===== src/rtl/fetch_vector_control.sv =====
// fetch_vector_control: reset-vector and prioritised interrupt-vector fetch sequencer; define FETCH_NMI_EN to make line 0 non-maskable
module fetch_vector_control #(
  parameter int NUM_INT = 4,
  parameter int SRC_W   = 3
) (
  input  logic               clk,
  input  logic               rst,
  input  logic               valid,
  input  logic               flush,
  input  logic [NUM_INT-1:0] int_req,
  input  logic [NUM_INT-1:0] int_mask,
  output logic               extend,
  output logic               fetch,
  output logic [SRC_W-1:0]   fetch_src,
  output logic [NUM_INT-1:0] int_ack,
  output logic [NUM_INT-1:0] int_pend
);
  localparam int SEL_W = NUM_INT > 1 ? $clog2(NUM_INT) : 1;
  typedef enum logic [1:0] {STRT, RST, NORM, INT} state_t;
  state_t state, state_nxt;
  logic [NUM_INT-1:0] pend, req_q, mask, elig, pick;
  logic [SEL_W-1:0] sel, win;
  logic any, load, svc;
`ifdef FETCH_NMI_EN
  assign mask = int_mask & ~NUM_INT'(1);
`else
  assign mask = int_mask;
`endif
  assign elig = pend & ~mask;
  // the line being acknowledged must not re-win the back-to-back selection
  assign pick = state == INT ? elig & ~(NUM_INT'(1) << sel) : elig;
  assign any = |pick;
  assign svc = state == INT && valid;
  always_comb begin
    win = '0;
    for (int i = NUM_INT - 1; i >= 0; i--)
      if (pick[i]) win = SEL_W'(i);
  end
  always_comb begin
    state_nxt = state == STRT ? RST :
                state == NORM ? (any && !flush ? INT : NORM) :
                valid         ? (any ? INT : NORM) : state;
    load      = state_nxt == INT && (state != INT || valid);
    extend    = valid && (state == RST || state == INT);
    fetch     = extend;
    fetch_src = svc ? SRC_W'(sel) + SRC_W'(1) : '0;
    int_ack   = svc ? NUM_INT'(1) << sel : '0;
  end
  always_ff @(posedge clk or posedge rst) begin
    if (rst) begin
      state <= STRT;
      pend  <= '0;
      req_q <= '0;
      sel   <= '0;
    end else begin
      state <= state_nxt;
      req_q <= int_req;
      pend  <= (pend & ~int_ack) | (int_req & ~req_q);
      if (load) sel <= win;
    end
  end
  assign int_pend = pend;
endmodule


===== config.mk =====
export PLATFORM = asap7
export DESIGN_NAME = fetch_vector_control
export DESIGN_NICKNAME = d
export VERILOG_FILES = /design/src/rtl/fetch_vector_control.sv
export SDC_FILE = /design/constraint.sdc
export NUM_CORES = 1
export LEC_CHECK = 0
export ABC_AREA = 0
export ABC_CLOCK_PERIOD_IN_PS = 360
export BUFFER_PORTS_ARGS = -buffer_cell BUFx2_ASAP7_75t_R
export CAP_MARGIN = 10
export CELL_PAD_IN_SITES_DETAIL_PLACEMENT = 1
export CELL_PAD_IN_SITES_GLOBAL_PLACEMENT = 1
export CORE_UTILIZATION = 39
export CORNER = WC
export DETAILED_ROUTE_END_ITERATION = 10
export PLACE_DENSITY_LB_ADDON = 0.1
export SLEW_MARGIN = 20
export SYNTH_ARGS = -nofsm -noshare
export SYNTH_HDL_FRONTEND = slang
export SYNTH_SLANG_ARGS = --single-unit

===== constraint.sdc =====
# times in ps, capacitances in fF
create_clock -name clk -period 360 [get_ports clk]
set_input_delay 72 -clock clk [delete_from_list [all_inputs] [get_ports clk]]
set_output_delay 72 -clock clk [all_outputs]
set_load 5 [all_outputs]

* Yosys cells after proc, flatten, opt, wreduce, memory -nomap -nowiden *
Index checks and enable logic that the tools add are counted.

storage, ports and cells
  register bits after elaboration = 12
  bits of input ports = 12
  output and inout bits = 13
  word-level logic and storage cells = 41

cells by class
  add/sub/neg operators = 1
  equality and inequality tests = 5
  shift-type cells = 1
  muxes and demuxes = 12
  bitwise operators = 9
  reductions and logical operators = 9

operators by type and width
  operator             number
  $and 4x4->4          4
  $not 4->4            4
  $mux 2               7
  $mux 4               2
  $eq 2x2->1 const B   3
  $logic_and 1x1->1    4
  $or 4x4->4           1
  $reduce_or 4->1      1
  $shl 1x2->4 const A  1
  $add 2x1->3 const B  1
  $mux 3               1
  $eq 2x1->1 const B   1
  $logic_not 2->1      1
  $logic_or 1x1->1     2
  $mux 1               2
  $ne 2x2->1 const B   1
  $logic_not 1->1      1

* Longest topological paths before layout *
Gate-level depths: netlist (run 1).

  word-level depth = 11
  gate-level depth with buffers = 6
  gate-level depth less buffers = 4

* Least setup slack after synthesis (run 1) *
No wires, ideal clock.

  path kind = reg2out
  from = register state[0]
  to = output port fetch_src[1]
  arrival time = 314.9 ps
  data required time = 288.0 ps
  setup slack = -26.9 ps
  stages on the path, launching flop included = 5
  path buffers = 1
  path through = DFFASRHQNx1 -> INVx1 -> AND4x2 -> BUFx3 -> OR2x2

on the way
  longest elaborated chain between the ends = 3

RTL lines
  item                    RTL line  RTL
  start, declared         20        state_t state, state_nxt;
  start signal, assigned  56        state <= state_nxt;
  $eq 2x2->1              33        assign svc = state == INT && valid;
  $logic_and 1x1->1       33
  $mux 3                  46        fetch_src = svc ? SRC_W'(sel) + SRC_W'(1) : '0;
  end, declared           14        output logic [SRC_W-1:0] fetch_src,

No other way between the ends.

* Worst setup path in the final report (run 1) *
  from = register state[0]
  to = output port int_ack[0]

on the way
  longest elaborated chain between the ends = 3

RTL lines
  item               RTL line  RTL
  $eq 2x2->1         33
  $logic_and 1x1->1  33
  $mux 4             47        int_ack = svc ? NUM_INT'(1) << sel : '0;
  end, declared      15        output logic [NUM_INT-1:0] int_ack,

No other way between the ends.

==> results.toml, run 1 <==
[timing]
drv_slew = 0
setup-tns-final_ps = -313
tightestPinTransition_ps = 147
rsz0062_at_grt = "yes"
setup_viol = 12
fin_hold_ws_ps = 11.5
clock.fmax_ghz = 2.49
slew_headroom = 0.541
hold_viol = 0
fin_ws_ps = -41.0
skew_ps = 4.54
timing.final.crit_share = 1.11
fin_crit_ps = 401

[clocking]
clk_latency_ps = 59
clkSinkCount = 12
cts_hold_buf = 0
cts_made_buffers = 3
cts_tree = "built"
clock_path_buffers = 2
clk_pin_slew_ps = 32
ctsHtreeMaxLevel = 1
root_buffer = "BUFx2"

[setup_path]
path_class = "register to output port"
crit_family = "flip-flops"
slowest_stage = "DFFASRHQNx1"
path_buf_inv = 2
critPathMaxFanout = 4
crit_path_start_kind = "register"
regToRegSetupSlack_ps = -24
crit_path_end_kind = "output port"
path_cells = "INVx2, AND4x2, AND2x4, BUFx6f"
crit_required_ps = 288
worstPathArrival_ps = 329
critPathMaxStageDelay_ps = 114

[hold_path]
min_path_type = "input pin to register"

[place]
pre_cts_ws_ps = 8.98
numPortBuffers = 24
place_hpwl_um = 184
place_congestion = 0.487

[logic_synthesis]
syn_inst = 74
synth-xor-area-share = 0
ys_ff_latch = 12
synth_compound_area_frac = 0.209
synth_seq_area_share = 0.443
synth.distinct_cells = 24
synth_area_um2 = 10.3
synth_top_area_frac = 0.443
yosysWarnings = 1
yosys.area_share.simple = 0.206
synthTopCellsByArea = "DFFASRHQNx1, NOR2x1, AO21x1"
synth_top_cell_by_area = "DFFASRHQNx1"
synth_comb_area_leader = "compound AO/OA/AOI/OAI gates"
yosys.area_share.adder = 0
avgSynthCellArea_um2 = 0.139

[finish]
diodes = 0
nNetsFinal = 136
regArea_um2 = 4.55
area_growth_pct = 49.6
nFillCells = 200
drive_gt1_frac = 0.525
multi_input_area_um2 = 4.61

[power]
swShare = 0.427
vdd_drop_max_v = 0.00507
p_seq_frac = 0.247
pwr-share-clk = 0.073
powerDensity_nw_per_um2 = 14100
p_switching_w = 0.0000923
p_leak_nw = 175
pwr-share-comb = 0.680
cell_internal_pwr_w = 0.000124

[floorplanning]
io_pins = 25
die-area_um2 = 50.8
core_um2 = 24.7
die_h_um = 7.13
die_width_um = 7.13
rows = 18
start_util = 0.416

[routing]
drc = 0
routed_via_density = 5.22
routed_wirelength_um = 244
postRouteAntennaNets = 0
wl_per_cell_um = 1.54
first_pass_iters = 3
vias = 824
first_iter_violations = 7

[job]
cap_viol_max_count = 0

[grt]
grt_max_degree = 13
grtUsageTotal = 0.0641
grt_pass1_vias = 900
grt_pass1_wl_um = 398
grt_overflow = 0

[run_status]
violations = "setup timing"
status = "finished with violations"
==> power groups by stage <==
stage	combinational (W)	sequential, W	clock (W)
global placement	0.000120	0.0000533	0
global route	0.000153	0.0000542	0.0000167
floorplan	0.000100	0.0000520	0
finish	0.000147	0.0000535	0.0000158
detailed placement	0.000121	0.0000536	0
CTS	0.000143	0.0000529	0.0000153
==> routing by layer <==
layer | share of wire | vias up | track usage | wire [µm]
M2 | 0.32 | 437 | 0.108 | 79
M4 | 0.086 | 19 | 0.0248 | 21
M3 | 0.54 | 40 | 0.147 | 131
M6 | 0 | 0 | 0 | 0
M1 | - | 328 | - | -
M5 | 0.045 | 0 | 0.0296 | 11
M7 | 0 | - | 0 | 0
==> kinds of logic after synthesis <==
logic type | count (synthesis)
compound gates | 17
buf+inv | 21
flops | 12
simple gates | 23
other cells | 1
==> metrics by stage <==
step,total power [W],utilization,std cells,cell area (µm²)
CTS,0.000211,0.609,155,15.0
global route,0.000224,0.622,158,15.4
detailed placement,0.000174,0.551,146,13.6
floorplan,0.000152,-,85,11.0
global placement,0.000173,0.551,146,13.6
finish,0.000216,0.622,158,15.4
==> synth_stat cells <==
| cell | instances |
|---|---|
| INVx3 | 1 |
| BUFx2 | 3 |
| BUFx6f | 2 |
| OR4x1 | 3 |
| AO31x2 | 2 |
| AND4x2 | 1 |
| AO21x1 | 6 |
| DFFASRHQNx1 | 12 |
| AO32x1 | 2 |
| AOI21x1 | 1 |
| TIEHIx1 | 1 |
| OA21x2 | 1 |
| AND3x1 | 1 |
| AND2x2 | 1 |
| AOI22x1 | 2 |
| INVx1 | 11 |
| OA33x2 | 1 |
| NAND2x1 | 3 |
| OR3x1 | 1 |
| OR2x2 | 4 |
| AO22x1 | 2 |
| BUFx3 | 4 |
| NOR2x1 | 7 |
| AND4x1 | 2 |
==> what timing repair did <==
item | 4_1_cts | 5_1_grt
resized for setup | 28 | 3
setup endpoints to repair | 9 | 12
hold endpoints to repair | 0 | 0
pin swaps | 4 | 3
setup buffers | 6 | 3
==> layout by cell type, fill, tap and decap left out, drive strengths merged, types with 2 or more instances in the layout <==
master     instances
OR4                3
AO21               6
INV               12
AO32               2
NOR2               7
TIEHI             12
AOI22              2
AO22               2
OR2                4
BUF               46
AO31               2
NAND2              3
AND4               3
DFFASRHQN         12
==> registers in the layout, indices dropped and copies added, names as in the netlist <==
register  count
req_q         4
sel           2
int_pend      4
state         2
==> path summary, 6_finish.rpt <==
kind,start,endpoint,cells past startpoint
worst max register to register,state[1],state[0],5
min in group asynchronous,rst,req_q[1],2
worst min register to register,req_q[0],int_pend[0],1
max in group asynchronous,rst,sel[1],2
worst min-delay path,int_req[1],req_q[1],1
worst max-delay path,state[0],int_ack[0],4
==> final cells by class <==
cell class,instances,area share
multi-input cells,40,0.300
flip-flops and latches,12,0.296
repair buffers,43,0.248
well taps,36,0.0684
inverters,12,0.0389
tie cells,12,0.0342
clock buffers,3,0.0142
No activity file was read; power rests on OpenSTA's default activity.
==> inputs of run 2 (changes only) <==
- BUFFER_PORTS_ARGS: -buffer_cell BUFx2_ASAP7_75t_R -> -buffer_cell BUFx4_ASAP7_75t_R
- CTS_CLUSTER_SIZE: unset -> 30
==> run 2 against run 1 <==
Compared with the run above:
- via count rose by 17%
- combinational power rose by 15%
- sequential power barely moved
- global-route usage rose by 0.23 points
- register-to-register slack improved by 17 ps
- largest power group unchanged
- worst setup slack got worse by 11 ps
- total power rose by 14%
- the run still ends with setup timing unresolved
- clock power rose by 55%
- wire length rose by 33%
- count of clock-buffer cells in the layout rose by 1
- maximum frequency fell by 2.8%
==> results.toml, run 2 (synthesis results as in run 1) <==
[setup_path]
path_cells = "NOR2x1, AND4x2, OR2x6, BUFx12f"
crit_path_end_kind = "output port"
r2r-start = "sel[1]"
critPathMaxStageDelay_ps = 120
path_class = "register to output port"
crit_path_start_kind = "register"
crit_required_ps = 288
r2r_end = "state[0]"
critPathMaxFanout = 3
slowest_stage = "DFFASRHQNx1"
regToRegSetupSlack_ps = -6
worstPathArrival_ps = 340
reg2regPathDepth = 6

[floorplanning]
die_h_um = 7.13
die-area_um2 = 50.8
rows = 18
die_width_um = 7.13
io_pins = 25
core_um2 = 24.7
start_util = 0.416

[timing]
clock.fmax_ghz = 2.42
setup-tns-final_ps = -360
rsz0062_at_grt = "yes"
fin_ws_ps = -52.4
timing.final.crit_share = 1.15
hold_viol = 0
fin_crit_ps = 412
slew_headroom = 0.485
drv_slew = 0
setup_viol = 10
tightestPinTransition_ps = 165
skew_ps = 5.66

[routing]
first_pass_iters = 3
first_iter_violations = 7
routed_via_density = 5.82
wl_per_cell_um = 1.96
vias = 961
postRouteAntennaNets = 0
routed_wirelength_um = 324
drc = 0

[grt]
grt_pass1_wl_um = 411
grt_overflow = 0
grtUsageTotal = 0.0663
grt_max_degree = 13
grt_pass1_vias = 908
use_m4 = 0.0256
grtUsagem2 = 0.120
grt-busiest-layer = "M3"
grtUsagem3 = 0.138

[finish]
nFillCells = 197
area_growth_pct = 63.2
diodes = 0
drive_gt1_frac = 0.558
final_cell_mix = "BUFx2, BUFx4, DFFASRHQNx1, TIEHIx1, BUFx6f"
nNetsFinal = 142
final_area_um2 = 16.8
mostFrequentLayoutCell = "BUFx2"

[power]
powerDensity_nw_per_um2 = 14700
pwr-share-comb = 0.685
p_seq_frac = 0.216
p_switching_w = 0.000100
p_leak_nw = 207
vdd_drop_max_v = 0.00591
pwr-share-clk = 0.099
swShare = 0.406
cell_internal_pwr_w = 0.000146

[place]
numPortBuffers = 24
place_congestion = 0.478
pre_cts_ws_ps = 5.98
place_area_um2 = 14.3
place_hpwl_um = 188

[clocking]
clkSinkCount = 12
clk_pin_slew_ps = 38
cts_tree = "built"
ctsHtreeMaxLevel = 1
cts_made_buffers = 3
clock_path_buffers = 2
root_buffer = "BUFx2"
clk_latency_ps = 61

[hold_path]
whs_path_depth = 1
hp-start = "int_req[1]"
whs_endpoint = "req_q[1]"
min_path_type = "input pin to register"

[run_status]
status = "finished with violations"
violations = "setup timing"

[job]
cap_viol_max_count = 0
-- run 2: power by group through the flow --
stage          Sequential [W]  Clock [W]  Combinational [W]
2_1_floorplan       0.0000520          0           0.000100
3_5_place_dp        0.0000541          0           0.000129
6_report            0.0000533  0.0000245           0.000169
4_1_cts             0.0000526  0.0000247           0.000151
5_1_grt             0.0000540  0.0000260           0.000174
3_3_place_gp        0.0000539          0           0.000127
-- run 2: worst max-delay path by stage --
stage,from,end,slack [ps],cells past startpoint
floorplan,sel[1],fetch_src[1],-1,5
global placement,state[0],fetch_src[1],8,4
detailed placement,state[0],fetch_src[1],6,4
CTS,state[0],fetch_src[1],-42,4
global route,state[1],fetch_src[1],-65,4
finish,state[1],fetch_src[1],-52,4
-- run 2: per-stage QoR --
stage | hold WS (ps) | instances | total power [W] | utilization
final | 18.1 | 165 | 0.000247 | 0.679
after global routing | 13.7 | 165 | 0.000254 | 0.679
after CTS | 16.7 | 158 | 0.000229 | 0.645
after detailed placement | 91.5 | 146 | 0.000183 | 0.579
after global placement | 91.5 | 146 | 0.000181 | 0.579
after floorplan | 53.1 | 85 | 0.000152 | -
-- run 2: critical path: cells and delay by family, from the launching register on --
kind | cells | cell delay (ps)
buffers and inverters | 1 | 24
DFF | 1 | 120
and+or+nand+nor | 3 | 133
-- run 2: layout make-up --
type	instances	area [µm²]	area share
Tie cell	12	0.525	0.0313
Inverter	12	0.612	0.0366
Timing Repair Buffer	49	5.02	0.299
Tap cell	36	1.05	0.0627
Multi-Input combinational cell	40	4.61	0.275
Clock buffer	4	0.394	0.0235
Sequential cell	12	4.55	0.272
-- run 2: routing by layer --
metal	vias to the layer above	wire (µm)
M2	532	118
M4	18	25
M5	0	14
M7	-	0
M6	0	0
M3	70	166
M1	341	-
-- run 2: what timing repair did --
action,in CTS,in global routing
endpoints found under the setup margin,9,11
pin swaps,8,8
gates resized for setup,22,15
hold buffers,0,0
endpoints found under the hold margin,0,0
setup buffers,8,8
